$ cat config.mk
export PLATFORM = ihp-sg13g2
export DESIGN_NAME = reg_read_arbiter
export DESIGN_NICKNAME = d
export VERILOG_FILES = /design/src/rtl/reg_read_arbiter.sv
export SDC_FILE = /design/constraint.sdc
export NUM_CORES = 1
export LEC_CHECK = 0
export BUFFER_PORTS_ARGS = -buffer_cell sg13g2_buf_4
export CORE_MARGIN = 22
export CORE_UTILIZATION = 45
export CTS_BUF_LIST = sg13g2_buf_16
export CTS_CLUSTER_DIAMETER = 50
export DETAILED_ROUTE_END_ITERATION = 7
export HOLD_SLACK_MARGIN = 0.15
export PLACE_DENSITY = 0.87
export SLEW_MARGIN = 5
export SYNTH_ARGS = -nofsm -noshare
export SYNTH_HDL_FRONTEND = slang
export SYNTH_SLANG_ARGS = --single-unit
export TNS_END_PERCENT = 30
$ cat constraint.sdc
create_clock -name clk -period 1.14 [get_ports clk]
set_input_delay 0.114 -clock clk [delete_from_list [all_inputs] [get_ports clk]]
set_output_delay 0.114 -clock clk [all_outputs]
set_load 0.05 [all_outputs]
$ cat src/rtl/reg_read_arbiter.sv
// Round-robin arbiter in front of the shared 4:1 register-select mux.
// Grants one of four requesters, steers the mux, captures the selected word
// one cycle later and presents it on a valid/ready port tagged with its source.
//
// Ports:
//   clk        rising-edge clock
//   rst        synchronous active-high reset
//   req        per-requester read request
//   mux_q      combinational mux output (sampled only in SELECT)
//   mux_sel    registered mux select
//   grant      one-hot grant, zero when no transfer is active
//   out_data   captured register word
//   out_src    index of the requester that owns out_data
//   out_valid  out_data/out_src valid
//   out_ready  consumer accept
//   busy       transfer in progress (SELECT or VALID)
module reg_read_arbiter #(
  parameter int unsigned WIDTH = 46
) (
  input  logic             clk,
  input  logic             rst,
  input  logic [3:0]       req,
  input  logic [WIDTH-1:0] mux_q,
  output logic [1:0]       mux_sel,
  output logic [3:0]       grant,
  output logic [WIDTH-1:0] out_data,
  output logic [1:0]       out_src,
  output logic             out_valid,
  input  logic             out_ready,
  output logic             busy
);

  typedef enum logic [1:0] {StIdle, StSelect, StValid} state_e;

  state_e           state_q, state_d;
  logic [1:0]       last_q, last_d;
  logic [1:0]       mux_sel_q, mux_sel_d;
  logic [3:0]       grant_q, grant_d;
  logic [WIDTH-1:0] out_data_q, out_data_d;
  logic [1:0]       out_src_q, out_src_d;
  logic             out_valid_q, out_valid_d;

  logic [1:0]       arb_base;
  logic [1:0]       cand;
  logic [1:0]       winner;
  logic             any_req;

  assign any_req = |req;

  // During the handshake the source being served becomes the new "last",
  // so arbitrate against it directly instead of waiting for last_q to update.
  assign arb_base = (state_q == StValid) ? out_src_q : last_q;

  // Walk from lowest priority (arb_base itself) to highest (arb_base+1);
  // later hits overwrite earlier ones, so the highest-priority requester wins.
  always_comb begin
    winner = arb_base;
    cand   = arb_base;
    for (int k = 4; k >= 1; k--) begin
      cand = arb_base + 2'(k);
      if (req[cand]) winner = cand;
    end
  end

  always_comb begin
    state_d     = state_q;
    last_d      = last_q;
    mux_sel_d   = mux_sel_q;
    grant_d     = grant_q;
    out_data_d  = out_data_q;
    out_src_d   = out_src_q;
    out_valid_d = out_valid_q;
    unique case (state_q)
      StIdle: begin
        if (any_req) begin
          mux_sel_d = winner;
          grant_d   = 4'b0001 << winner;
          out_src_d = winner;
          state_d   = StSelect;
        end
      end
      StSelect: begin
        // mux_sel has been stable for a full cycle; capture the settled word.
        out_data_d  = mux_q;
        out_valid_d = 1'b1;
        state_d     = StValid;
      end
      StValid: begin
        if (out_valid_q && out_ready) begin
          last_d      = out_src_q;
          out_valid_d = 1'b0;
          if (any_req) begin
            mux_sel_d = winner;
            grant_d   = 4'b0001 << winner;
            out_src_d = winner;
            state_d   = StSelect;
          end else begin
            grant_d = 4'b0000;
            state_d = StIdle;
          end
        end
      end
      default: state_d = StIdle;
    endcase
  end

  always_ff @(posedge clk) begin
    if (rst) begin
      state_q     <= StIdle;
      last_q      <= 2'd3;
      mux_sel_q   <= 2'd0;
      grant_q     <= 4'b0000;
      out_data_q  <= '0;
      out_src_q   <= 2'd0;
      out_valid_q <= 1'b0;
    end else begin
      state_q     <= state_d;
      last_q      <= last_d;
      mux_sel_q   <= mux_sel_d;
      grant_q     <= grant_d;
      out_data_q  <= out_data_d;
      out_src_q   <= out_src_d;
      out_valid_q <= out_valid_d;
    end
  end

  assign mux_sel   = mux_sel_q;
  assign grant     = grant_q;
  assign out_data  = out_data_q;
  assign out_src   = out_src_q;
  assign out_valid = out_valid_q;
  assign busy      = (state_q != StIdle);

endmodule

==> reports/qor_table.md, run 1 <==
| Metric | Reported | Unit |
|:---|:---|:---|
| Outcome | complete, but fails checks | - |
| Violated checks | max-fanout violations, negative setup slack | - |
| Wire length reported by the detailed router | 13.9 | mm |
| WL/cell | 25.9 | um |
| Worst slew pin tran | 0.275 | ns |
| Count of synthesis-stage warnings from yosys | 1 | - |
| Clock input transition at the sequential cells of the worst setup and hold paths | 0.02 | ns |
| Arrival time reported for the critical path endpoint | 1.30 | ns |
| RR Endpoint | mux_sel[1] | - |
| Aggregate global routing overflow | 0 | - |
| Final antenna-violating net count | 0 | - |
| Via count of the first global-routing pass | 2916 | - |
| HPWL after DPL | 9.25 | mm |
| Well tap count | 0 | - |
| TNS Setup | -0.227 | ns |
| Remaining max-slew budget at the tightest pin | 0.890 | - |
| Kind of critical path | register to register | - |
| Bufs on Longest Clock Path | 2 | - |
| Latest clock arrival within the worst-skew pair | 0.21 | ns |
| Initial core utilization | 0.466 | - |
| Total Die Area | 21100 | um^2 |
| Timing-limited maximum frequency | 0.824 | GHz |
| Cell breakdown of the critical path | nor2b_2 -> mux2_1 -> buf_1 -> a22oi_1 -> o21ai_1 -> nor2_2 -> a21o_1 | - |
| Smallest setup slack after layout | -0.0733 | ns |
| Synth top area cells | sg13g2_dfrbpq_1 (61%), sg13g2_nand2_1 (16%), sg13g2_a21oi_1 (9.6%) | - |
| First-pass GRT wire length | 20.9 | mm |
| Area used by multi-input combinational logic | 1660 | um^2 |
| Port-buffer cells | 108 | - |
| All-Layer GR Usage | 0.0914 | - |
| Power density over the cells | 853 | nW/um^2 |
| Critical Path Sink Type | register | - |
| Static leakage power | 194 | nW |
| Post-route clock period utilization | 1.06 | - |
| Final count of negative-setup-slack endpoints | 5 | - |
| Largest incremental delay on the critical path | 0.20 | ns |
| Total clock buffers created by CTS | 17 | - |
| Worst ir drop on vdd | 7.34 | mV |
| Violation count after the first detailed-routing iteration | 233 | - |
| TritonCTS clock tree | built | - |
| Final hold viol count | 0 | - |
| Top delay family on crit path | compound AO/OA/AOI/OAI gates | - |
| Hold path depth | 4 | - |
| Top cell type by total area after synthesis | sg13g2_dfrbpq_1 | - |
| Share of final-layout standard cells stronger than drive strength 1 | 0.274 | - |
| Startpoint of the most critical hold path | out_ready | - |
| Net total in the final layout | 577 | - |
| Antenna violations before repair | 0 | - |
| CTS H-tree lvls | 4 | - |
| Cell area after synthesis | 4610 | um^2 |
| Die Span Y | 145 | um |
| Syn Inst Count | 279 | - |
| Worst hold path endpoint | state_q[1] | - |
| Reg2reg path depth | 7 | - |
| Residual DRC count | 0 | - |
| Layout overhead on the synthesized area | 81.4 | % |
| Portion of synthesized cell area occupied by the leading cell type | 0.605 | - |
| Fraction of the yosys area taken by sequential cells | 0.605 | - |
| Root cell of the clock tree | sg13g2_buf_16 | - |
| Unique masters post-synth | 21 | - |
| Number of detailed-route iterations in the first pass | 4 | - |
| Vias post-DR | 2779 | - |
| Global placer's final weighted congestion | 0.564 | - |
| Clock period minus final worst setup slack | 1.21 | ns |
| Average footprint of a synthesized cell | 16.5 | um^2 |
| Count of pins over their slew limit | 0 | - |
| Fillers | 316 | - |
| Final setup skew | 0.00401 | ns |
| Type of origin of the critical path | register | - |
| Critical Path RT | 1.22 | ns |
| Number of top-level pins | 109 | - |
| Via density | 5.18 | - |
| Origin of the critical flop-to-flop path | state_q[1] | - |
| Antenna cell count | 0 | - |
| Pre-CTS setup slack | -0.109 | ns |
| Chip width | 145 | um |
| Register Area | 2800 | um^2 |
| Type of the most critical hold path | primary input to register | - |
| Slack of the worst reg-to-reg path | -0.07 | ns |
| Bufs and invs on worst path | 1 | - |
| Largest net degree at the start of global routing | 17 | - |
| Critical path peak fanout | 5 | - |
| Max-fanout violation count | 1 | - |
| Unrepaired setup endpoints after global routing | true | - |
| Slowest stage cell on the critical path | sg13g2_mux2_1 | - |
| Number of violations of the max-capacitance limit | 0 | - |
| Number of sinks on the clock net | 57 | - |
| Number of rows created at floorplan | 26 | - |
| Flip-flop and latch count after synthesis | 57 | - |
| Standard cell core area | 9910 | um^2 |
-- tightest hold or removal path, stage by stage --
cell            delay (ns)
sg13g2_buf_4          0.06
sg13g2_nand2_1        0.06
sg13g2_a21oi_1        0.08
sg13g2_nor2_1         0.06
-- per-layer routing --
| layer | vias up | routed length [um] | GRT usage |
|---|---|---|---|
| Metal1 | 1407 | - | - |
| Metal3 | 96 | 5440 | 0.126 |
| Metal2 | 1276 | 7610 | 0.247 |
| Metal5 | - | 0 | 0 |
| Metal4 | 0 | 841 | 0.00916 |
-- worst max-delay path by stage --
stage | start | depth (start not counted) | endpoint | slack, ns
floorplan | state_q[1] | 6 | grant[3] | 0.02
global placement | state_q[1] | 7 | grant[3] | -0.03
detailed placement | state_q[1] | 7 | grant[3] | -0.11
CTS | state_q[1] | 7 | grant[3] | -0.04
global route | state_q[1] | 7 | mux_sel[1] | -0.12
finish | state_q[1] | 7 | mux_sel[1] | -0.07
-- cells in the final DEF (no fill, tap or decap) --
| cell type | synthesis | layout |
|---|---|---|
| sg13g2_buf_4 | 0 | 110 |
| sg13g2_nand2_1 | 102 | 102 |
| sg13g2_tiehi | 1 | 57 |
| sg13g2_dfrbpq_1 | 57 | 54 |
| sg13g2_a21oi_1 | 49 | 49 |
| sg13g2_dlygate4sd3_1 | 0 | 47 |
| sg13g2_inv_1 | 6 | 20 |
| sg13g2_buf_1 | 18 | 18 |
| sg13g2_buf_16 | 0 | 17 |
| sg13g2_buf_2 | 0 | 13 |
| sg13g2_nor2_1 | 9 | 8 |
| sg13g2_o21ai_1 | 7 | 7 |
| sg13g2_nand2b_1 | 5 | 5 |
| sg13g2_mux2_1 | 4 | 4 |
| sg13g2_nor3_1 | 3 | 3 |
| sg13g2_and2_1 | 3 | 3 |
| sg13g2_a21o_1 | 3 | 3 |
| sg13g2_dfrbpq_2 | 0 | 3 |
| sg13g2_nor2b_2 | 0 | 2 |
| sg13g2_a22oi_1 | 2 | 2 |
| sg13g2_nand3_1 | 2 | 2 |
| sg13g2_or2_1 | 1 | 1 |
| sg13g2_nand2b_2 | 1 | 1 |
| sg13g2_nor2_2 | 0 | 1 |
| sg13g2_nand3b_1 | 1 | 1 |
| sg13g2_nand4_1 | 1 | 1 |
| sg13g2_nor4_1 | 1 | 1 |
| sg13g2_nor2b_1 | 3 | 1 |
-- synthesized netlist by cell type --
| master | instances |
|---|---|
| sg13g2_nor2_1 | 9 |
| sg13g2_a21o_1 | 3 |
| sg13g2_or2_1 | 1 |
| sg13g2_buf_1 | 18 |
| sg13g2_tiehi | 1 |
| sg13g2_a22oi_1 | 2 |
| sg13g2_nor2b_1 | 3 |
| sg13g2_and2_1 | 3 |
| sg13g2_nand2_1 | 102 |
| sg13g2_nand3_1 | 2 |
| sg13g2_nand2b_2 | 1 |
| sg13g2_inv_1 | 6 |
| sg13g2_nand4_1 | 1 |
| sg13g2_nand3b_1 | 1 |
| sg13g2_dfrbpq_1 | 57 |
| sg13g2_mux2_1 | 4 |
| sg13g2_nor3_1 | 3 |
| sg13g2_o21ai_1 | 7 |
| sg13g2_nand2b_1 | 5 |
| sg13g2_nor4_1 | 1 |
| sg13g2_a21oi_1 | 49 |
-- layout make-up --
class | instances | area share
Sequential cell | 57 | 0.334
Clock buffer | 17 | 0.0922
Clock inverter | 14 | 0.00911
Multi-Input combinational cell | 197 | 0.198
Timing Repair Buffer | 188 | 0.312
Tie cell | 57 | 0.0495
Inverter | 6 | 0.00390
-- registers in the layout (all words and copies together) (netlist names) --
register,flops
out_valid,1
mux_sel,2
grant,4
state_q,2
out_data,46
last_q,2
-- report_power, final --
| part | switching [mW] | internal, mW |
|---|---|---|
| Sequential | 0.0709 | 2.92 |
| Clock | 0.813 | 2.18 |
| Combinational | 0.655 | 0.489 |
-- per-stage QoR --
stage	cells	instance area, um^2	total power [mW]	hold WS [ns]	utilization
3_3_place_gp	452	6670	3.96	0.277	0.673
5_1_grt	536	8360	7.33	0.263	0.844
2_1_floorplan	335	5030	3.56	0.220	-
4_1_cts	535	8330	7.12	0.219	0.841
6_report	536	8360	7.14	0.234	0.844
3_5_place_dp	452	6670	3.99	0.281	0.673
-- cells by family (layout without fill, tap and decap cells) --
| group | Yosys count | in the layout | synth area share |
|---|---|---|---|
| other cells | 1 | 57 | 0.00157 |
| simple gates | 132 | 132 | 0.219 |
| mux | 4 | 4 | 0.0157 |
| flops | 57 | 57 | 0.605 |
| compound gates | 61 | 61 | 0.123 |
| buf+inv | 24 | 225 | 0.0354 |
-- what timing repair did --
action,CTS,global route
pin swaps,1,4
gates resized for setup,2,11
setup buffers,5,1
hold buffers,47,0
setup endpoints to repair,6,37
hold endpoints to repair,50,0
(Power assumes the default switching activity.)
==> run 2, diff against run 1 <==
--- a/config.mk
+++ b/config.mk
@@ -17,4 +17,4 @@
 export SYNTH_ARGS = -nofsm -noshare
 export SYNTH_HDL_FRONTEND = slang
 export SYNTH_SLANG_ARGS = --single-unit
-export TNS_END_PERCENT = 30
+export TNS_END_PERCENT = 50
==> run 2 against run 1 <==
  * The flow still finishes with violations (max-fanout violations, negative setup slack)
  * Combinational power hardly changed
  * Cell area stayed put
  * Worst setup slack got worse by 0.0030 ns
  * Flip-flop and latch count unchanged
  * Via count barely moved
  * Wire length increased by 0.18%
  * Utilization is the same
  * Power is essentially flat
  * Sequential share of layout area unchanged
  * Cell count is the same
  * Critical path depth unchanged
  * Largest power group unchanged
  * Highest routed layer unchanged
==> reports/qor_table.md, run 2 (synthesis gave the netlist of run 1 again) <==
| Metric | Reported | Unit |
|:---|:---|:---|
| Net total in the final layout | 577 | - |
| Number of rows created at floorplan | 26 | - |
| Routed length on Metal4 | 724 | um |
| Placement-stage cell area | 6670 | um^2 |
| Topmost layer with routed signal wires | Metal4 | - |
| Final hold viol count | 0 | - |
| Worst slew pin tran | 0.294 | ns |
| RR Endpoint | mux_sel[1] | - |
| Clock period minus final worst setup slack | 1.22 | ns |
| Well tap count | 0 | - |
| Switching Power | 1.54 | mW |
| Net switching share of the total power | 0.216 | - |
| Largest net degree at the start of global routing | 17 | - |
| Type of the most critical hold path | primary input to register | - |
| Share of power burned in combinational logic | 0.160 | - |
| Int Pwr | 5.60 | mW |
| Timing-limited maximum frequency | 0.822 | GHz |
| Wire length on Metal2 | 7.73 | mm |
| Critical path peak fanout | 5 | - |
| Static leakage power | 194 | nW |
| Post-route clock period utilization | 1.07 | - |
| Number of detailed-route iterations in the first pass | 4 | - |
| Most common cell after layout, fill and taps aside | sg13g2_buf_4 | - |
| Critical Path Sink Type | register | - |
| Antenna cell count | 0 | - |
| Total clock buffers created by CTS | 17 | - |
| Total Die Area | 21100 | um^2 |
| Number of top-level pins | 109 | - |
| Global placer's final weighted congestion | 0.564 | - |
| Flip-flop count of the largest register after layout | 46 | - |
| Vias post-DR | 2780 | - |
| Non-filler instance count after layout | 536 | - |
| Origin of the critical flop-to-flop path | state_q[1] | - |
| Arrival time reported for the critical path endpoint | 1.30 | ns |
| Worst setup path startpoint | state_q[1] | - |
| Smallest setup slack after layout | -0.0762 | ns |
| Bufs on Longest Clock Path | 2 | - |
| Endpoint of the worst setup timing path | mux_sel[1] | - |
| Standard cell core area | 9910 | um^2 |
| Placed Instances | 452 | - |
| HPWL after DPL | 9.25 | mm |
| Power density over the cells | 853 | nW/um^2 |
| Total non-filler cell area in the finished layout | 8360 | um^2 |
| Unrepaired setup endpoints after global routing | true | - |
| Clock input transition at the sequential cells of the worst setup and hold paths | 0.02 | ns |
| All-Layer GR Usage | 0.0914 | - |
| Type of origin of the critical path | register | - |
| Final count of negative-setup-slack endpoints | 5 | - |
| Hold Slack | 0.234 | ns |
| Metal3 WL | 5.46 | mm |
| Share of final-layout standard cells stronger than drive strength 1 | 0.274 | - |
| Wire length reported by the detailed router | 13.9 | mm |
| Worst ir drop on vdd | 7.34 | mV |
| Utilization after layout | 0.844 | - |
| First-pass GRT wire length | 20.9 | mm |
| WL/cell | 26.0 | um |
| Number of sinks on the clock net | 57 | - |
| Flop pwr share | 0.420 | - |
| Commonest cells after routing, fill and taps aside | sg13g2_buf_4 (110), sg13g2_nand2_1 (102), sg13g2_tiehi (57), sg13g2_dfrbpq_1 (54), sg13g2_a21oi_1 (49) | - |
| Max-fanout violation count | 1 | - |
| Layout overhead on the synthesized area | 81.4 | % |
| Critical Path RT | 1.22 | ns |
| Port-buffer cells | 108 | - |
| Aggregate global routing overflow | 0 | - |
| Via count of the first global-routing pass | 2916 | - |
| Final antenna-violating net count | 0 | - |
| Post-layout total power | 7.14 | mW |
| Count of pins over their slew limit | 0 | - |
| Root cell of the clock tree | sg13g2_buf_16 | - |
| Residual DRC count | 0 | - |
| Violated checks | max-fanout violations, negative setup slack | - |
| Number of violations of the max-capacitance limit | 0 | - |
| Chip width | 145 | um |
| Share of power burned in the clock network | 0.420 | - |
| Reg2reg path depth | 7 | - |
| Final setup skew | 0.00525 | ns |
| CTS H-tree lvls | 4 | - |
| Initial core utilization | 0.466 | - |
| Antenna violations before repair | 0 | - |
| Via density | 5.19 | - |
| Remaining max-slew budget at the tightest pin | 0.883 | - |
| Die Span Y | 145 | um |
| Slack of the worst reg-to-reg path | -0.08 | ns |
| Violation count after the first detailed-routing iteration | 212 | - |
| Latest clock arrival within the worst-skew pair | 0.21 | ns |
| TritonCTS clock tree | built | - |
| Outcome | complete, but fails checks | - |
| Kind of critical path | register to register | - |
## run 2: cell counts in the layout (fill, tap and decap cells not counted)
No cell type changed its count.
## run 2: per-layer routing
metal / global-route usage / up-vias
Metal5: 0 / -
Metal4: 0.00916 / 0
Metal3: 0.126 / 85
Metal2: 0.247 / 1289
Metal1: - / 1406
## run 2: repair_timing
item / in CTS / in global routing
hold endpoints to repair: 50 / 0
gates cloned: 0 / 0
setup buffers: 5 / 1
setup endpoints to repair: 6 / 37
hold buffers: 47 / 0
pin swaps: 1 / 4
resized for setup: 2 / 11
## run 2: layout make-up
cell class / count / area, um^2
sequential: 57 / 2800
timing repair buffer: 188 / 2610
multi-input combinational: 197 / 1660
fill: 316 / 1540
clock buffer: 17 / 771
tie: 57 / 414
clock inverter: 14 / 76.2
inverter: 6 / 32.7
## run 2: power by group through the flow
| stage | Sequential (mW) | Clock, mW | Combinational (mW) |
|---|---|---|---|
| after detailed placement | 3.01 | 0 | 0.979 |
| after global routing | 3.01 | 3.11 | 1.22 |
| after global placement | 3.00 | 0 | 0.959 |
| after CTS | 2.99 | 3.01 | 1.11 |
| final | 3.00 | 3.00 | 1.14 |
| after floorplan | 3.25 | 0 | 0.312 |
## run 2: how the worst min path moves through the flow
stage	startpoint	endpoint	slack, ns	cells past startpoint
after floorplan	mux_q[0]	out_data[0]	0.22	2
after global placement	rst	mux_sel[0]	0.28	2
after detailed placement	rst	mux_sel[0]	0.28	2
after CTS	out_ready	state_q[1]	0.22	4
after global routing	out_ready	state_q[1]	0.26	4
final	out_ready	state_q[1]	0.23	4
## run 2: metrics by stage
stage	worst slack (ns)	setup TNS, ns
finish	-0.0762	-0.243
global route	-0.124	-0.570
CTS	-0.0369	-0.113
detailed placement	-0.109	-0.437
global placement	-0.0264	-0.0551
floorplan	0.0223	0
## run 2: worst max-delay path, stage by stage, from the launching register on
cell and delay, ns:
sg13g2_dfrbpq_2 0.19, sg13g2_nor2b_2 0.14, sg13g2_mux2_1 0.20, sg13g2_buf_1 0.09, sg13g2_a22oi_1 0.10, sg13g2_o21ai_1 0.10, sg13g2_nor2_2 0.13, sg13g2_a21o_1 0.15
==> run 3, diff against run 2 <==
--- a/config.mk
+++ b/config.mk
@@ -5,14 +5,14 @@
 export SDC_FILE = /design/constraint.sdc
 export NUM_CORES = 1
 export LEC_CHECK = 0
-export BUFFER_PORTS_ARGS = -buffer_cell sg13g2_buf_4
 export CORE_MARGIN = 22
-export CORE_UTILIZATION = 45
+export CORE_UTILIZATION = 55
 export CTS_BUF_LIST = sg13g2_buf_16
 export CTS_CLUSTER_DIAMETER = 50
 export DETAILED_ROUTE_END_ITERATION = 7
+export DONT_BUFFER_PORTS = 1
 export HOLD_SLACK_MARGIN = 0.15
-export PLACE_DENSITY = 0.87
+export PLACE_DENSITY = 0.86
 export SLEW_MARGIN = 5
 export SYNTH_ARGS = -nofsm -noshare
 export SYNTH_HDL_FRONTEND = slang
==> run 3 against run 2 <==
  * The flow finishes with violations (max-fanout violations)
  * Clock power is essentially flat
  * Die area shrank 13%
  * Utilization shrank 1.7 points
  * Worst setup slack gained 0.079 ns
  * Wire length shrank 14%
  * Cell area shrank 18%
  * Largest cell class unchanged
  * Largest power group unchanged
  * Highest routed layer unchanged
==> reports/qor_table.md, run 3 (synthesis gave the netlist of run 1 again) <==
| Metric | Reported | Unit |
|:---|:---|:---|
| Standard cell core area | 8270 | um^2 |
| Pre-CTS setup slack | -0.0682 | ns |
| Power density over the cells | 1000 | nW/um^2 |
| Type of origin of the critical path | register | - |
| Chip width | 136 | um |
| Final hold viol count | 0 | - |
| Total Die Area | 18400 | um^2 |
| Number of detailed-route iterations in the first pass | 4 | - |
| Worst ir drop on vdd | 8.86 | mV |
| Critical path peak fanout | 5 | - |
| Antenna cell count | 0 | - |
| Commonest cells after routing, fill and taps aside | sg13g2_nand2_1 (102), sg13g2_tiehi (57), sg13g2_dfrbpq_1 (53), sg13g2_a21oi_1 (49), sg13g2_dlygate4sd3_1 (48) | - |
| Largest net degree at the start of global routing | 55 | - |
| All-Layer GR Usage | 0.0764 | - |
| Antenna violations before repair | 0 | - |
| HPWL after DPL | 7.74 | mm |
| CTS H-tree lvls | 4 | - |
| Latest clock arrival within the worst-skew pair | 0.21 | ns |
| Most common cell after layout, fill and taps aside | sg13g2_nand2_1 | - |
| Area used by multi-input combinational logic | 1660 | um^2 |
| Die Span Y | 136 | um |
| Largest incremental delay on the critical path | 0.22 | ns |
| Remaining max-slew budget at the tightest pin | 0.832 | - |
| Layout overhead on the synthesized area | 48.5 | % |
| Clock input transition at the sequential cells of the worst setup and hold paths | 0.02 | ns |
| Number of top-level pins | 109 | - |
| Bufs and invs on worst path | 1 | - |
| Total clock buffers created by CTS | 17 | - |
| Cell breakdown of the critical path | nor2b_2 -> mux2_2 -> a22oi_1 -> nand4_1 -> buf_2 -> nand2b_1 -> o21ai_1 | - |
| Critical Path RT | 1.21 | ns |
| Via density | 5.55 | - |
| Outcome | complete, but fails checks | - |
| Violation count after the first detailed-routing iteration | 165 | - |
| Critical Path Sink Type | register | - |
| Register Area | 2800 | um^2 |
| Slowest stage cell on the critical path | sg13g2_mux2_2 | - |
| Well tap count | 0 | - |
| Worst slew pin tran | 0.420 | ns |
| Timing-limited maximum frequency | 0.879 | GHz |
| Number of violations of the max-capacitance limit | 0 | - |
| Smallest setup slack after layout | 0.00269 | ns |
| Kind of critical path | register to register | - |
| TritonCTS clock tree | built | - |
| Post-route clock period utilization | 0.998 | - |
| Violated checks | max-fanout violations | - |
| Final count of negative-setup-slack endpoints | 0 | - |
| Unrepaired setup endpoints after global routing | true | - |
| Arrival time reported for the critical path endpoint | 1.21 | ns |
| Bufs on Longest Clock Path | 2 | - |
| Aggregate global routing overflow | 0 | - |
| Final antenna-violating net count | 0 | - |
| Final setup skew | 0.00777 | ns |
| Root cell of the clock tree | sg13g2_buf_16 | - |
| Initial core utilization | 0.557 | - |
| Wire length reported by the detailed router | 12.0 | mm |
| Flip-flop count of the largest register after layout | 46 | - |
| Hold Slack | 0.152 | ns |
| Static leakage power | 153 | nW |
| Port-buffer cells | 0 | - |
| Type of the most critical hold path | primary input to register | - |
| Max-fanout violation count | 2 | - |
| Vias post-DR | 2370 | - |
| WL/cell | 28.2 | um |
| Fillers | 290 | - |
| Clock period minus final worst setup slack | 1.14 | ns |
| Count of pins over their slew limit | 0 | - |
| Via count of the first global-routing pass | 2031 | - |
| Number of rows created at floorplan | 24 | - |
| Share of final-layout standard cells stronger than drive strength 1 | 0.0913 | - |
| Global placer's final weighted congestion | 0.560 | - |
| Top delay family on crit path | simple AND/OR/NAND/NOR gates | - |
| Net total in the final layout | 467 | - |
| Residual DRC count | 0 | - |
| Number of sinks on the clock net | 57 | - |
| First-pass GRT wire length | 14.6 | mm |
run 3: cell count changes in the layout (fill, tap and decap cells not counted), sizes merged:
cell,previous run,this run
inv,20,21
buf,158,47
dlygate4sd3,47,48
run 3: path summary, 6_finish.rpt:
check,from,end,slack (ns),cells past startpoint
max,state_q[1],grant[0],0.003,7
min,out_ready,state_q[1],0.15,3
max reg2reg,state_q[1],grant[0],0.003,7
min reg2reg,last_q[0],last_q[0],0.36,2
run 3: final cells by class:
cell class                      instances  area share
Sequential cell                        57       0.409
Multi-Input combinational cell        197       0.243
Tie cell                               57      0.0604
Clock inverter                         15      0.0119
Clock buffer                           17       0.113
Inverter                                6     0.00477
Timing Repair Buffer                   78       0.159
run 3: metrics by stage:
| step | TNS (ns) | power, mW | area [um^2] | instances | utilization |
|---|---|---|---|---|---|
| 2_1_floorplan | 0 | 3.56 | 5030 | 335 | - |
| 3_3_place_gp | -0.00549 | 3.67 | 5100 | 341 | 0.617 |
| 3_5_place_dp | -0.994 | 3.70 | 5100 | 341 | 0.617 |
| 4_1_cts | 0 | 6.70 | 6000 | 377 | 0.726 |
| 5_1_grt | -0.418 | 7.02 | 6850 | 427 | 0.828 |
| 6_report | 0 | 6.85 | 6850 | 427 | 0.828 |
run 3: metal layers:
metal	global-route usage	up-vias	wire length, um
Metal2	0.211	1102	6760
Metal4	0.000529	0	533
Metal1	-	1182	-
Metal3	0.108	86	4740
Metal5	0	-	0
run 3: report_power, final:
part | total [mW] | switching (mW) | internal (mW)
registers | 3.24 | 0.311 | 2.93
logic | 0.613 | 0.349 | 0.264
clock network | 3.00 | 0.810 | 2.19
total | 6.85 | 1.47 | 5.38
run 3: what timing repair did:
action	CTS	global route
setup endpoints to repair	31	34
resized for setup	3	7
setup buffers	3	2
endpoints found under the hold margin	55	51
pin swaps	2	2
hold buffers	1	48
run 3: worst min-delay path, stage by stage:
cell and delay (ns):
sg13g2_nand2_1 0.08, sg13g2_a21oi_1 0.09, sg13g2_nor2_1 0.04
